## src/rtl/fifo_write_arbiter_pkg.sv

```systemverilog
// Shared types and the round-robin search used by the FIFO write arbiter.
package fifo_arb_pkg;

    typedef enum logic {ARB_IDLE, ARB_BUSY} arb_state_e;

    localparam int unsigned MAX_REQ   = 32;
    localparam int unsigned MAX_IDX_W = 5;

    // First set bit of valid strictly after ptr, wrapping at n; returns ptr when none is set.
    function automatic int unsigned rr_next(input logic [MAX_REQ-1:0] valid,
                                            input int unsigned ptr,
                                            input int unsigned n);
        int unsigned pick;
        int unsigned idx;
        logic        found;
        pick  = ptr;
        found = 1'b0;
        for (int unsigned i = 1; i <= MAX_REQ; i++) begin
            if (i <= n) begin
                idx = (ptr + i) % n;
                if (!found && valid[idx[MAX_IDX_W-1:0]]) begin
                    pick  = idx;
                    found = 1'b1;
                end
            end
        end
        return pick;
    endfunction

endpackage

```

## src/rtl/fifo_write_arbiter_if.sv

```systemverilog
// Producer-side stream bus, FIFO write port and arbiter status, bundled for the arbiter.
interface fifo_write_arbiter_if #(
    parameter int unsigned NUM_REQ = 4
);
    import fifo_arb_pkg::*;

    localparam int unsigned IDX_W = $clog2(NUM_REQ);

    logic [NUM_REQ-1:0] i_req_valid;
    logic [NUM_REQ-1:0] i_req_data;
    logic [NUM_REQ-1:0] i_req_last;
    logic [NUM_REQ-1:0] o_req_ready;
    logic               o_fifo_data;
    logic               o_fifo_write;
    logic               i_fifo_full;
    logic [NUM_REQ-1:0] o_grant;
    logic [IDX_W-1:0]   o_grant_idx;
    logic               o_busy;
    logic               o_abort;

    // Producers and the FIFO drive the inputs.
    modport master (
        output i_req_valid, i_req_data, i_req_last, i_fifo_full,
        input  o_req_ready, o_fifo_data, o_fifo_write, o_grant, o_grant_idx, o_busy, o_abort
    );

    // The arbiter itself.
    modport slave (
        input  i_req_valid, i_req_data, i_req_last, i_fifo_full,
        output o_req_ready, o_fifo_data, o_fifo_write, o_grant, o_grant_idx, o_busy, o_abort
    );

endinterface

```

## src/rtl/fifo_write_arbiter_rr_pick.sv

```systemverilog
// Combinational round-robin selector: first valid index after the pointer, wrapping.
module rr_pick
    import fifo_arb_pkg::*;
#(
    parameter  int unsigned NUM_REQ = 4,
    localparam int unsigned IDX_W   = $clog2(NUM_REQ)
) (
    input  logic [NUM_REQ-1:0] valid_i,
    input  logic [IDX_W-1:0]   ptr_i,
    output logic [IDX_W-1:0]   pick_o,
    output logic               any_o
);

    logic [MAX_REQ-1:0] valid_ext;

    generate
        for (genvar gi = 0; gi < MAX_REQ; gi++) begin : g_ext
            if (gi < NUM_REQ) begin : g_used
                assign valid_ext[gi] = valid_i[gi];
            end else begin : g_pad
                assign valid_ext[gi] = 1'b0;
            end
        end
    endgenerate

    always_comb begin
        pick_o = IDX_W'(rr_next(valid_ext, 32'(ptr_i), NUM_REQ));
    end

    assign any_o = |valid_i;

endmodule

```

## src/rtl/fifo_write_arbiter.sv

```systemverilog
// Frame-granular round-robin arbiter sharing one bit-wide FIFO write port among NUM_REQ
// producers, with an optional mid-frame stall timeout that aborts the frame.
module fifo_write_arbiter
    import fifo_arb_pkg::*;
#(
    parameter int unsigned NUM_REQ       = 4,
    parameter int unsigned STALL_TIMEOUT = 64
) (
    input logic                 i_clk,
    input logic                 i_reset,
    fifo_write_arbiter_if.slave bus
);

    localparam int unsigned IDX_W = $clog2(NUM_REQ);
    localparam int unsigned TMO_W = (STALL_TIMEOUT > 0) ? $clog2(STALL_TIMEOUT + 1) : 1;
    localparam logic [TMO_W-1:0] TMO_LAST = TMO_W'((STALL_TIMEOUT > 0) ? STALL_TIMEOUT - 1 : 0);
    localparam logic [IDX_W-1:0] PTR_RST  = IDX_W'(NUM_REQ - 1);
    localparam logic             TMO_ON   = (STALL_TIMEOUT != 0);

    arb_state_e         state_q, state_d;
    logic [IDX_W-1:0]   idx_q, idx_d;
    logic [TMO_W-1:0]   stall_q, stall_d;
    logic               abort_q, abort_d;

    logic [IDX_W-1:0]   pick;
    logic               any_valid;
    logic               busy;
    logic               cur_valid;
    logic               cur_data;
    logic               cur_last;
    logic               hs;
    logic [NUM_REQ-1:0] grant_oh;

    // The grant index doubles as the round-robin pointer.
    rr_pick #(.NUM_REQ(NUM_REQ)) u_pick (
        .valid_i (bus.i_req_valid),
        .ptr_i   (idx_q),
        .pick_o  (pick),
        .any_o   (any_valid)
    );

    assign busy      = (state_q == ARB_BUSY);
    assign cur_valid = bus.i_req_valid[idx_q];
    assign cur_data  = bus.i_req_data[idx_q];
    assign cur_last  = bus.i_req_last[idx_q];
    assign hs        = busy & cur_valid & ~bus.i_fifo_full;

    generate
        for (genvar gi = 0; gi < NUM_REQ; gi++) begin : g_grant
            assign grant_oh[gi] = busy & (idx_q == IDX_W'(gi));
        end
    endgenerate

    assign bus.o_grant      = grant_oh;
    assign bus.o_req_ready  = bus.i_fifo_full ? '0 : grant_oh;
    assign bus.o_fifo_write = hs;
    assign bus.o_fifo_data  = busy & cur_data;
    assign bus.o_grant_idx  = idx_q;
    assign bus.o_busy       = busy;
    assign bus.o_abort      = abort_q;

    always_comb begin
        state_d = state_q;
        idx_d   = idx_q;
        stall_d = stall_q;
        abort_d = 1'b0;
        case (state_q)
            ARB_IDLE: begin
                if (any_valid) begin
                    state_d = ARB_BUSY;
                    idx_d   = pick;
                    stall_d = '0;
                end
            end
            ARB_BUSY: begin
                if (hs) begin
                    stall_d = '0;
                    if (cur_last) begin
                        state_d = ARB_IDLE;
                    end
                end else if (TMO_ON && !cur_valid && !bus.i_fifo_full) begin
                    // Only a silent producer counts as a stall; a full FIFO just holds the count.
                    if (stall_q == TMO_LAST) begin
                        state_d = ARB_IDLE;
                        abort_d = 1'b1;
                        stall_d = '0;
                    end else begin
                        stall_d = stall_q + TMO_W'(1);
                    end
                end
            end
            default: begin
                state_d = ARB_IDLE;
            end
        endcase
    end

    always_ff @(posedge i_clk or posedge i_reset) begin
        if (i_reset) begin
            state_q <= ARB_IDLE;
            idx_q   <= PTR_RST;
            stall_q <= '0;
            abort_q <= 1'b0;
        end else begin
            state_q <= state_d;
            idx_q   <= idx_d;
            stall_q <= stall_d;
            abort_q <= abort_d;
        end
    end

endmodule

```

## src/flat_wrapper.sv

```systemverilog
// flat-port wrapper written by rule: the top's interface ports become plain ports
module fifo_write_arbiter_flat import fifo_arb_pkg::*;
#(
    parameter int unsigned NUM_REQ       = 4,
    parameter int unsigned STALL_TIMEOUT = 64
)
  (i_clk, i_reset, bus_i_req_valid, bus_i_req_data, bus_i_req_last, bus_i_fifo_full, bus_o_req_ready, bus_o_fifo_data, bus_o_fifo_write, bus_o_grant, bus_o_grant_idx, bus_o_busy, bus_o_abort);
  fifo_write_arbiter_if #(.NUM_REQ(NUM_REQ)) bus_i ();
  input logic i_clk;
  input logic i_reset;
  input wire logic [$bits(bus_i.i_req_valid)-1:0] bus_i_req_valid;
  input wire logic [$bits(bus_i.i_req_data)-1:0] bus_i_req_data;
  input wire logic [$bits(bus_i.i_req_last)-1:0] bus_i_req_last;
  input wire logic [$bits(bus_i.i_fifo_full)-1:0] bus_i_fifo_full;
  output wire logic [$bits(bus_i.o_req_ready)-1:0] bus_o_req_ready;
  output wire logic [$bits(bus_i.o_fifo_data)-1:0] bus_o_fifo_data;
  output wire logic [$bits(bus_i.o_fifo_write)-1:0] bus_o_fifo_write;
  output wire logic [$bits(bus_i.o_grant)-1:0] bus_o_grant;
  output wire logic [$bits(bus_i.o_grant_idx)-1:0] bus_o_grant_idx;
  output wire logic [$bits(bus_i.o_busy)-1:0] bus_o_busy;
  output wire logic [$bits(bus_i.o_abort)-1:0] bus_o_abort;
  assign bus_i.i_req_valid = bus_i_req_valid;
  assign bus_i.i_req_data = bus_i_req_data;
  assign bus_i.i_req_last = bus_i_req_last;
  assign bus_i.i_fifo_full = bus_i_fifo_full;
  assign bus_o_req_ready = bus_i.o_req_ready;
  assign bus_o_fifo_data = bus_i.o_fifo_data;
  assign bus_o_fifo_write = bus_i.o_fifo_write;
  assign bus_o_grant = bus_i.o_grant;
  assign bus_o_grant_idx = bus_i.o_grant_idx;
  assign bus_o_busy = bus_i.o_busy;
  assign bus_o_abort = bus_i.o_abort;
  fifo_write_arbiter #(.NUM_REQ(NUM_REQ), .STALL_TIMEOUT(STALL_TIMEOUT)) u_core (.i_clk(i_clk), .i_reset(i_reset), .bus(bus_i));
endmodule
```

## config.mk

```make
export PLATFORM = asap7
export DESIGN_NAME = fifo_write_arbiter_flat
export DESIGN_NICKNAME = d
export VERILOG_FILES = /design/src/rtl/fifo_write_arbiter_pkg.sv /design/src/rtl/fifo_write_arbiter_if.sv /design/src/rtl/fifo_write_arbiter_rr_pick.sv /design/src/rtl/fifo_write_arbiter.sv /design/src/flat_wrapper.sv
export SDC_FILE = /design/constraint.sdc
export NUM_CORES = 1
export LEC_CHECK = 0
export BUFFER_PORTS_ARGS = -buffer_cell BUFx2_ASAP7_75t_R
export CORE_MARGIN = 0.75
export CORE_UTILIZATION = 55
export CORNER = BC
export DETAILED_ROUTE_END_ITERATION = 6
export GPL_TIMING_DRIVEN = 0
export PLACE_DENSITY = 0.84
export SYNTH_ARGS = -nofsm -noshare
export SYNTH_HDL_FRONTEND = slang
export SYNTH_HIERARCHICAL = 1
export SYNTH_MINIMUM_KEEP_SIZE = 0
export SYNTH_SLANG_ARGS = --single-unit
```

## constraint.sdc

```tcl
# times in ps, capacitances in fF
create_clock -name i_clk -period 327 [get_ports i_clk]
set_clock_uncertainty 5 [all_clocks]
set_input_delay 16.35 -clock i_clk [delete_from_list [all_inputs] [get_ports i_clk]]
set_output_delay 16.35 -clock i_clk [all_outputs]
set_load 1 [all_outputs]
```

## asap7_excerpts/config.mk

```make
# Some lines of asap7/config.mk
# A value set with ?= is a default, which the design's own settings replace.
export DONT_USE_CELLS          = *x1p*_ASAP7* *xp*_ASAP7*
export DONT_USE_CELLS          += SDF* ICG*
export MIN_ROUTING_LAYER       ?= M2
export MIN_CLK_ROUTING_LAYER   ?= M4
export MAX_ROUTING_LAYER       ?= M7
```

## asap7_excerpts/tech.lef

```lef
# Some lines of asap7/lef/asap7_tech_1x_201209.lef
LAYER M2
  TYPE ROUTING ;
  DIRECTION HORIZONTAL ;
  WIDTH 0.018 ;
  PITCH 0.045 0.036 ;
END M2
LAYER M3
  TYPE ROUTING ;
  DIRECTION VERTICAL ;
  PITCH 0.036 ;
  WIDTH 0.018 ;
END M3
LAYER M4
  TYPE ROUTING ;
  DIRECTION HORIZONTAL ;
  PITCH 0.048 ;
  WIDTH 0.024 ;
END M4
LAYER M5
  TYPE ROUTING ;
  DIRECTION VERTICAL ;
  PITCH 0.048 ;
  WIDTH 0.024 ;
END M5
LAYER M6
  TYPE ROUTING ;
  DIRECTION HORIZONTAL ;
  PITCH 0.064 ;
  WIDTH 0.032 ;
END M6
LAYER M7
  TYPE ROUTING ;
  DIRECTION VERTICAL ;
  PITCH 0.064 ;
  WIDTH 0.032 ;
  TYPE ROUTING ;
  DIRECTION VERTICAL ;
END M7
# Some lines of asap7/lef/asap7sc7p5t_28_R_1x_220121a.lef
SITE asap7sc7p5t
  CLASS CORE ;
  SIZE 0.054 BY 0.270 ;
END asap7sc7p5t
```

## asap7_excerpts/setRC.tcl

```tcl
# Some lines of asap7/setRC.tcl
# Resistance in kohm and capacitance in fF, per um of wire. Final timing uses extracted values instead.
set_layer_rc -layer M2 -resistance 4.62311E-02 -capacitance 1.84542E-01
set_layer_rc -layer M3 -resistance 3.63251E-02 -capacitance 1.53955E-01
set_layer_rc -layer M4 -resistance 2.03083E-02 -capacitance 1.89434E-01
set_layer_rc -layer M5 -resistance 1.93005E-02 -capacitance 1.71593E-01
set_layer_rc -layer M6 -resistance 1.18619E-02 -capacitance 1.76146E-01
set_layer_rc -layer M7 -resistance 1.25311E-02 -capacitance 1.47030E-01
set_wire_rc -signal -resistance 3.23151E-02 -capacitance 1.73323E-01
set_wire_rc -clock -resistance 5.13971E-02 -capacitance 1.44549E-01
```

## asap7_excerpts/cells.lib

```liberty
/* Excerpt of the cell library that the flow read, with its values unchanged. Cells: for some kinds
   of gate, the type with the most total area after synthesis of the first run. Some cells of the
   worst setup path after synthesis of the first run are included. Some of that path's arcs have
   their delay table, in full. All files have the units and conditions of the first. Everything else
   is left out. */
/* asap7/lib/NLDM/asap7sc7p5t_INVBUF_RVT_FF_nldm_220122.lib.gz */
library (asap7sc7p5t_INVBUF_RVT_FF_nldm_211120) {
  delay_model : table_lookup;
  capacitive_load_unit (1,ff);
  leakage_power_unit : "1pW";
  time_unit : "1ps";
  voltage_unit : "1V";
  nom_temperature : 0;
  nom_voltage : 0.77;
  operating_conditions (PVT_0P77V_0C) {
    process : 1;
    temperature : 0;
    voltage : 0.77;
  }
  cell (INVx1_ASAP7_75t_R) {
    area : 0.04374;
    leakage_power () {
      value : 32.6162;
    }
    pin (Y) {
      direction : output;
      function : "!A";
      max_capacitance : 46.08;
    }
    pin (A) {
      direction : input;
      capacitance : 0.683716;
      rise_capacitance : 0.683678;
      fall_capacitance : 0.683716;
    }
  }
}
/* asap7/lib/NLDM/asap7sc7p5t_SIMPLE_RVT_FF_nldm_211120.lib.gz */
library (asap7sc7p5t_SIMPLE_RVT_FF_nldm_250407) {
  lu_table_template (delay_template_7x7) {
    variable_1 : input_net_transition;
    variable_2 : total_output_net_capacitance;
  }
  cell (AND2x2_ASAP7_75t_R) {
    area : 0.08748;
    pin (Y) {
      direction : output;
      function : "(A * B)";
      max_capacitance : 92.16;
      timing () {
        related_pin : "B";
        timing_sense : positive_unate;
        timing_type : combinational;
        cell_rise (delay_template_7x7) {
          index_1 ("5, 10, 20, 40, 80, 160, 320");
          index_2 ("1.44, 2.88, 5.76, 11.52, 23.04, 46.08, 92.16");
          values ( \
            "14.5526, 17.064, 21.3821, 29.3052, 44.6323, 75.0805, 135.871", \
            "16.0074, 18.5079, 22.8394, 30.7643, 46.0984, 76.553, 137.348", \
            "18.674, 21.1732, 25.5252, 33.439, 48.7714, 79.2408, 140.036", \
            "22.2, 24.7497, 29.1523, 37.1895, 52.5519, 83.0027, 143.811", \
            "26.787, 29.3834, 33.8191, 41.8233, 57.2419, 87.7866, 148.593", \
            "32.2677, 35.0826, 39.6322, 47.6557, 62.9111, 93.4601, 154.605", \
            "38.3376, 41.5458, 46.4652, 54.6509, 69.957, 100.328, 161.188" \
          );
        }
      }
    }
    pin (A) {
      direction : input;
      capacitance : 0.565527;
      rise_capacitance : 0.565527;
      fall_capacitance : 0.554236;
    }
    pin (B) {
      direction : input;
      capacitance : 0.577011;
      rise_capacitance : 0.576139;
      fall_capacitance : 0.577011;
    }
  }
  cell (NAND2x1_ASAP7_75t_R) {
    area : 0.08748;
    cell_leakage_power : 73.0228;
    leakage_power () {
      value : 73.0228;
    }
    pin (Y) {
      direction : output;
      function : "(!A) + (!B)";
      max_capacitance : 46.08;
    }
    pin (A) {
      direction : input;
      capacitance : 1.07898;
      rise_capacitance : 1.07898;
      fall_capacitance : 1.04531;
    }
    pin (B) {
      direction : input;
      capacitance : 1.08055;
      rise_capacitance : 1.07894;
      fall_capacitance : 1.08055;
    }
  }
  cell (XOR2x2_ASAP7_75t_R) {
    area : 0.16038;
    pin (Y) {
      direction : output;
      function : "(A * !B) + (!A * B)";
      max_capacitance : 92.16;
      timing () {
        related_pin : "B";
        timing_sense : non_unate;
        timing_type : combinational;
        cell_rise (delay_template_7x7) {
          index_1 ("5, 10, 20, 40, 80, 160, 320");
          index_2 ("1.44, 2.88, 5.76, 11.52, 23.04, 46.08, 92.16");
          values ( \
            "23.7563, 26.3745, 30.8549, 38.8895, 54.2573, 84.6917, 145.422", \
            "25.3921, 28.0178, 32.4869, 40.5247, 55.8974, 86.3347, 147.082", \
            "28.3523, 30.9757, 35.4471, 43.4804, 58.8523, 89.293, 150.045", \
            "32.7811, 35.3928, 39.8584, 47.8967, 63.2699, 93.7107, 154.458", \
            "39.2371, 41.8523, 46.3264, 54.3679, 69.7531, 100.177, 160.907", \
            "48.7828, 51.403, 55.8866, 63.9474, 79.327, 109.777, 170.522", \
            "63.5591, 66.2051, 70.6985, 78.7952, 94.2042, 124.651, 185.44" \
          );
        }
      }
    }
    pin (A) {
      direction : input;
      capacitance : 0.995826;
      rise_capacitance : 0.918719;
      fall_capacitance : 0.995826;
    }
    pin (B) {
      direction : input;
      capacitance : 1.08174;
      rise_capacitance : 1.08174;
      fall_capacitance : 1.0752;
    }
  }
}
/* asap7/lib/NLDM/asap7sc7p5t_SEQ_RVT_FF_nldm_220123.lib */
library (asap7sc7p5t_SEQ_RVT_FF_nldm_220123) {
  cell (DFFASRHQNx1_ASAP7_75t_R) {
    area : 0.37908;
    leakage_power () {
      value : 190.671;
    }
    pin (QN) {
      direction : output;
      function : "IQN";
      max_capacitance : 46.08;
    }
    pin (CLK) {
      direction : input;
      capacitance : 0.503152;
      rise_capacitance : 0.503152;
      fall_capacitance : 0.502958;
    }
    pin (D) {
      direction : input;
      capacitance : 0.623429;
      rise_capacitance : 0.623429;
      fall_capacitance : 0.620511;
    }
    pin (RESETN) {
      direction : input;
      capacitance : 0.802909;
      rise_capacitance : 0.802909;
      fall_capacitance : 0.800303;
    }
    pin (SETN) {
      direction : input;
      capacitance : 1.16446;
      rise_capacitance : 1.16211;
      fall_capacitance : 1.16446;
    }
    ff (IQN,IQNN) {
      clear : "!SETN";
      clocked_on : "CLK";
      next_state : "!D";
      preset : "!RESETN";
    }
  }
}
```

Cells and area after synthesis of the first run, for the excerpt's cell types

Instances and area:

| cell type                     | count | total area (um^2) |
|---|---|---|
| DFFASRHQNx1                   | 11    | 4.170 |
| INVx1                         | 18    | 0.787 |
| NAND2x1                       | 9     | 0.787 |
| AND2x2                        | 6     | 0.525 |
| XOR2x2                        | 1     | 0.160 |
| types not in the excerpt (24) | 67    | 7.188 |
| all cells                     | 112   | 13.618 |

Cell delays on the worst setup path before layout of the first run

No wires, ideal clock.

Kind: register -> register
Launch clock arrival: 0.0 ps

Arc by arc:

| cell type   | timing arc | transitions | input slew (ps) | load capacitance (fF) | arc delay (ps) |
|---|---|---|---|---|---|
| DFFASRHQNx1 | CLK->QN    | rise->fall  | 0.0             | 4.04                  | 49.1 |
| NAND2x1     | A->Y       | fall->rise  | 32.3            | 7.25                  | 34.7 |
| AO21x1      | A1->Y      | rise->rise  | 51.1            | 3.31                  | 25.1 |
| XOR2x2      | B->Y       | rise->rise  | 23.2            | 0.58                  | 27.5 |
| AND2x2      | B->Y       | rise->rise  | 6.8             | 0.62                  | 13.6 |

Arrival time: 150.1 ps
Required time: 307.4 ps
Path slack: 157.3 ps

==> results of run 1 <==
## state kept, by name, summed over array words and instances, names as in the netlist
signal / flops
u_core/stall_q: 7
u_core/bus.o_busy: 1
u_core/bus.o_abort: 1
u_core/bus.o_grant_idx: 2
## report_power, final
part	switching (W)	total, W	leakage (nW)	internal, W
combinational	0.000128	0.000262	7.54	0.000134
sequential	0.00000959	0.0000650	1.19	0.0000554
clock	0.0000173	0.0000335	0.174	0.0000162
## per-layer routing
metal | wire [um] | track usage | vias up
M3 | 132 | 0.175 | 50
M6 | 0 | 0 | 0
M4 | 19 | 0.0313 | 10
M2 | 97 | 0.159 | 588
M5 | 10 | 0.0366 | 0
M7 | 0 | 0 | -
M1 | - | - | 448
## kinds of logic (layout without fill, tap and decap cells)
group,after synthesis,count (layout)
simple gates,41,41
buf+inv,27,60
other cells,1,11
xor+xnor,1,1
flops,11,11
compound gates,31,31
## how the worst min path moves through the flow
stage / slack [ps] / endpoint / startpoint
floorplan: 12 / u_core/bus.o_abort / i_reset
global placement: 27 / u_core/bus.o_abort / i_reset
detailed placement: 28 / u_core/stall_q[1] / i_reset
CTS: 8 / u_core/stall_q[2] / i_reset
global route: 8 / u_core/stall_q[1] / i_reset
finish: 8 / u_core/stall_q[0] / i_reset
## Yosys cell counts, drive strengths merged, types with 3 or more instances
cell       number  area (um^2)
NAND2           9        0.787
OR2             3        0.262
AOI21           3        0.350
BUF             8        0.948
DFFASRHQN      11         4.17
OA21            5        0.510
NOR2            8        0.700
OR3             4        0.350
AND3            8        0.700
AO21            7        0.627
OA211           5        0.583
AND2            6        0.525
INV            19        0.846
## worst max-delay path: stages, from the launching register on
cell and delay (ps):
DFFASRHQNx1 43, BUFx6f 17, INVx1 26, AO21x1 25, OR2x2 16, OA211x2 24, BUFx2 14
## layout make-up
cell class	instances	area [um^2]
tie cells	11	0.481
repair buffers	29	2.11
multi-input cells	73	7.61
flip-flops and latches	11	4.17
plain buffers	8	0.948
fillers	147	6.63
clock buffers	4	0.292
inverters	19	0.846
well taps	36	1.05
## metrics by stage
| stage | instances | total power, W | hold slack, ps | cell area (um^2) | util |
|---|---|---|---|---|---|
| 2_1_floorplan | 122 | 0.000276 | 11.8 | 14.1 | - |
| 5_1_grt | 191 | 0.000375 | 8.41 | 17.5 | 0.725 |
| 3_5_place_dp | 186 | 0.000327 | 27.9 | 17.1 | 0.710 |
| 6_report | 191 | 0.000360 | 7.92 | 17.5 | 0.725 |
| 4_1_cts | 191 | 0.000361 | 7.96 | 17.5 | 0.725 |
| 3_3_place_gp | 186 | 0.000324 | 27.4 | 17.1 | 0.710 |
==> out/results.tsv, run 1 <==
stage	metric	value	unit
logic_synthesis	post-synthesis compound-gate area fraction	0.275	
cells_and_area	share of layout cells above drive strength 1	0.426	
outcome	status	finished, final reports clean	
setup_path	Setup CP Type	flop to output port	
floorplan	io pins	29	
logic_synthesis	simple-gate portion of the synthesized area	0.272	
clock_network	setup bufs post-CTS	0	
cells_and_area	commonest cells after routing, fill and taps aside	BUFx2 (36), INVx1 (18), DFFASRHQNx1 (11), TIEHIx1 (11), NAND2x1 (9)	
timing	Slew @ Worst Pin	72.3	ps
cells_and_area	commonest non-fill, non-tap cell in the layout	BUFx2	
power	Pleak	8.91	nW
routing	DRC	0	
floorplan	core area	24.1	um^2
timing	Slew Viols, Final	0	
power	Worst VDD drop	8.27	mV
timing	unrepaired setup endpoints after global routing	no	
timing	period utilization	0.673	
timing	Fin Setup TNS	0	ps
timing	max_slew headroom	0.774	
global_routing	global-route wire length before repair	448	um
global_routing	grt ovf	0	
setup_path	worst r2r dst	u_core/stall_q[3]	
logic_synthesis	unique cell type count in the Yosys netlist	29	
logic_synthesis	async set-reset flop share out of synthesis	1.00	
logic_synthesis	synthesized instance count	112	
floorplan	Die X-Extent	6.48	um
logic_synthesis	synthesis-stage register bit count	11	
place	pre-CTS setup slack	141	ps
routing	Post-Route WL	259	um
setup_path	Worst Reg-to-Reg Cells	4	
routing	First DRT Iteration DRCs	16	
clock_network	CTS Sinks	11	
setup_path	Worst Path Arrival	199	ps
setup_path	Critical Path RT	306	ps
logic_synthesis	YS warnings	34	
setup_path	Worst Path Max Fanout	10	
place	Placer Congestion	0.513	
clock_network	clock latency on the worst-skew pair	29	ps
clock_network	root buffer cell	BUFx2	
timing	final setup fails	0	
logic_synthesis	top_reg_cell synth	DFFASRHQNx1	
place	DP HPWL	212	um
setup_path	Reg2Reg Setup Slack	145	ps
timing	final worst setup slack	107	ps
clock_network	Longest Clk Path Bufs	2	
timing	max frequency	4.54	GHz
logic_synthesis	largest family of logic cells by synthesized area	compound AO/OA/AOI/OAI gates	
routing	Vias	1096	
setup_path	capture point of the worst path	bus_o_fifo_data	
setup_path	crit end category	output port	
routing	wire per inst	1.36	um
floorplan	die height	6.48	um
logic_synthesis	post-synthesis sequential area ratio	0.306	
logic_synthesis	post-synthesis xor/xnor area fraction	0.0118	
routing	drt via density	5.74	
routing	Routed Antenna Nets	0	
logic_synthesis	Post-Syn Area per Cell	0.122	um^2
clock_network	number of buffers created by CTS	3	
setup_path	critical path launch point type	flop	
logic_synthesis	adder-cell share of the synthesized area	0	
cells_and_area	area grow syn2layout	28.6	%
cells_and_area	antenna cells	0	
logic_synthesis	Post-Syn Area	13.6	um^2
place	port bufs	28	
clock_network	CTS Hold Bufs	1	
global_routing	total track usage	0.0822	
clock_network	post-cts resize count	0	
run	max-cap violations	0	
global_routing	vias in the first global route	1128	
cells_and_area	final net count	171	
timing	final hold violation count	0	
clock_network	Reg clk slew, reported paths	15	ps
min_path	Worst Hold Class	input pin to async pin	
setup_path	worst r2r src	u_core/bus.o_busy	
clock_network	TritonCTS clock tree	done	
routing	1st-pass router iterations	3	
floorplan	row cnt	18	
setup_path	crit path launch	u_core/bus.o_grant_idx[0]	
power	PD cells	20600	nW/um^2
clock_network	level count of the clock H-tree	1	
timing	crit path time final	220	ps
global_routing	largest net degree at the start of global routing	12	
floorplan	die area	41.9	um^2
floorplan	Initial Utilization	0.564	
(Power assumes the default switching activity.)
==> run 2: changes to the inputs <==
--- a/config.mk
+++ b/config.mk
@@ -7,11 +7,11 @@
 export LEC_CHECK = 0
 export BUFFER_PORTS_ARGS = -buffer_cell BUFx2_ASAP7_75t_R
 export CORE_MARGIN = 0.75
-export CORE_UTILIZATION = 55
+export CORE_UTILIZATION = 47
 export CORNER = BC
 export DETAILED_ROUTE_END_ITERATION = 6
 export GPL_TIMING_DRIVEN = 0
-export PLACE_DENSITY = 0.84
+export PLACE_DENSITY = 0.76
 export SYNTH_ARGS = -nofsm -noshare
 export SYNTH_HDL_FRONTEND = slang
 export SYNTH_HIERARCHICAL = 1
==> constraint.sdc (replaced) <==
# times in ps, capacitances in fF
create_clock -name i_clk -period 200 [get_ports i_clk]
set_clock_uncertainty 5 [all_clocks]
set_input_delay 10 -clock i_clk [delete_from_list [all_inputs] [get_ports i_clk]]
set_output_delay 10 -clock i_clk [all_outputs]
set_load 1 [all_outputs]
==> out/results.tsv, run 2 (same netlist as run 1, synthesis figures left out) <==
stage	metric	value	unit	change
clock_network	Reg clk slew, reported paths	16	ps	about the same
cells_and_area	Largest Register	u_core/stall_q		
timing	final setup fails	0		unchanged
routing	Post-Route WL	275	um	+6.2%
cells_and_area	Reg area	4.17	um^2	unchanged
place	area post-placement	17.2	um^2	+0.34%
floorplan	row cnt	19		+1
place	Placer Congestion	0.500		-2.6%
power	Pint	0.000344	W	+67%
run	max-cap violations	0		unchanged
global_routing	vias in the first global route	1130		+0.18%
clock_network	Longest Clk Path Bufs	2		unchanged
routing	drt via density	5.65		-1.6%
floorplan	Initial Utilization	0.497		-0.0675
routing	Routed Antenna Nets	0		unchanged
cells_and_area	max reg flops	7		unchanged
timing	period utilization	0.972		
routing	DRC	0		unchanged
routing	Vias	1101		+0.46%
floorplan	core area	27.4	um^2	+14%
global_routing	largest net degree at the start of global routing	12		unchanged
floorplan	die height	6.88	um	+6.3%
setup_path	crit end category	output port		
cells_and_area	final net count	173		+1.2%
cells_and_area	area grow syn2layout	30.2	%	
timing	hold_ws	1.02	ps	-6.89 ps
clock_network	level count of the clock H-tree	1		unchanged
clock_network	CTS Sinks	11		unchanged
power	Sw Pwr	0.000256	W	+66%
cells_and_area	commonest non-fill, non-tap cell in the layout	BUFx2		
timing	Fin Setup TNS	0	ps	unchanged
setup_path	Setup CP Type	flop to output port		
min_path	Worst Hold Class	input pin to async pin		
place	pre-CTS setup slack	20.5	ps	-120 ps
place	port bufs	28		unchanged
place	DP HPWL	219	um	+3.2%
floorplan	die area	47.4	um^2	+13%
clock_network	number of buffers created by CTS	3		unchanged
cells_and_area	share of layout cells above drive strength 1	0.439		+0.0137
timing	Slew Viols, Final	0		unchanged
power	clock power share	0.091		-0.002
outcome	status	finished, final reports clean		
cells_and_area	Fillers	166		+13%
timing	Slew @ Worst Pin	71.0	ps	-1.33 ps
setup_path	Worst Path Max Fanout	8		-2
setup_path	Critical Path RT	185	ps	-121 ps
power	switch share	0.427		-0.00182
floorplan	io pins	29		unchanged
timing	max_slew headroom	0.778		+0.00416
routing	First DRT Iteration DRCs	50		+34
power	PD cells	33800	nW/um^2	+64%
cells_and_area	antenna cells	0		unchanged
cells_and_area	cell area after layout	17.7	um^2	+1.2%
global_routing	global-route wire length before repair	478	um	+6.7%
timing	max frequency	5.14	GHz	
global_routing	total track usage	0.0758		-0.00635
cells_and_area	area of the multi-input gates	7.61	um^2	unchanged
clock_network	clock latency on the worst-skew pair	30	ps	about the same
global_routing	grt ovf	0		unchanged
floorplan	Die X-Extent	6.88	um	+6.3%
setup_path	critical path launch point type	flop		
cells_and_area	commonest cells after routing, fill and taps aside	BUFx2 (35), INVx1 (17), DFFASRHQNx1 (11), TIEHIx1 (11), NAND2x1 (9)		
power	Pleak	9.06	nW	+1.8%
setup_path	Worst Path Arrival	179	ps	-19 ps
power	share of power burned in registers	0.178		-0.002
timing	crit path time final	194	ps	
timing	unrepaired setup endpoints after global routing	no		
routing	wire per inst	1.41	um	+4.0%
timing	final worst setup slack	5.54	ps	-101 ps
timing	final hold violation count	0		unchanged
clock_network	TritonCTS clock tree	done		
power	logic gate share of total power	0.731		+0.004
routing	1st-pass router iterations	2		-1
clock_network	root buffer cell	BUFx2		
power	Worst VDD drop	11.6	mV	+40%
-- run 2: cell count changes in the layout (fill, tap and decap cells not counted), sizes merged --
cell  previous run  this run
BUF             41        43
-- run 2: worst max-delay path, stage by stage (launching register included) --
cell and delay [ps]:
DFFASRHQNx1 44, BUFx6f 19, AND2x2 16, AO21x1 15, OR2x2 15, OA211x2 24, BUFx2 15
-- run 2: through the flow --
step / total power (W) / instances / util
final: 0.000599 / 195 / 0.646
after global routing: 0.000625 / 195 / 0.646
after CTS: 0.000615 / 197 / 0.654
after detailed placement: 0.000536 / 188 / 0.627
after global placement: 0.000531 / 188 / 0.627
after floorplan: 0.000451 / 122 / -
-- run 2: repair_timing --
item	CTS	global route
pin swaps	1	1
hold buffers	1	0
endpoints found under the setup margin	2	2
resized for setup	2	3
hold endpoints to repair	11	0
cloned	0	0
setup buffers	4	0
-- run 2: per-layer routing --
layer  vias to the layer above  share of wire  wire (um)  track usage
M7                           -              0          0            0
M2                         582           0.36         99        0.139
M4                           7          0.087         24       0.0320
M5                           0          0.022          6       0.0223
M3                          60           0.53        145        0.173
M6                           0              0          0            0
M1                         452              -          -            -
-- run 2: final timing paths --
path / from / slack, ps / cells past startpoint / end
setup / recovery: u_core/bus.o_grant_idx[0] / 6 / 6 / bus_o_fifo_data
hold / removal: i_reset / 1 / 3 / u_core/stall_q[4]
setup reg to reg: u_core/bus.o_busy / 19 / 4 / u_core/stall_q[3]
hold reg to reg: u_core/stall_q[6] / 45 / 2 / u_core/stall_q[6]
max in group asynchronous: i_reset / 155 / 3 / u_core/bus.o_grant_idx[1]
min in group i_clk: bus_i_req_valid[3] / 11 / 3 / u_core/bus.o_grant_idx[0]
-- run 2: power by group through the flow --
stage               clock network [W]  logic [W]  registers, W
floorplan                           0   0.000344      0.000106
finish                      0.0000546   0.000438      0.000107
global placement                    0   0.000423      0.000108
CTS                         0.0000546   0.000453      0.000107
detailed placement                  0   0.000427      0.000109
global route                0.0000581   0.000459      0.000108
-- run 2: final cells by class --
type | count | area share
Multi-Input combinational cell | 73 | 0.429
Inverter | 19 | 0.0493
Tap cell | 38 | 0.0625
Timing Repair Buffer | 33 | 0.139
Buffer | 6 | 0.0411
Sequential cell | 11 | 0.235
Clock buffer | 4 | 0.0164
Tie cell | 11 | 0.0271
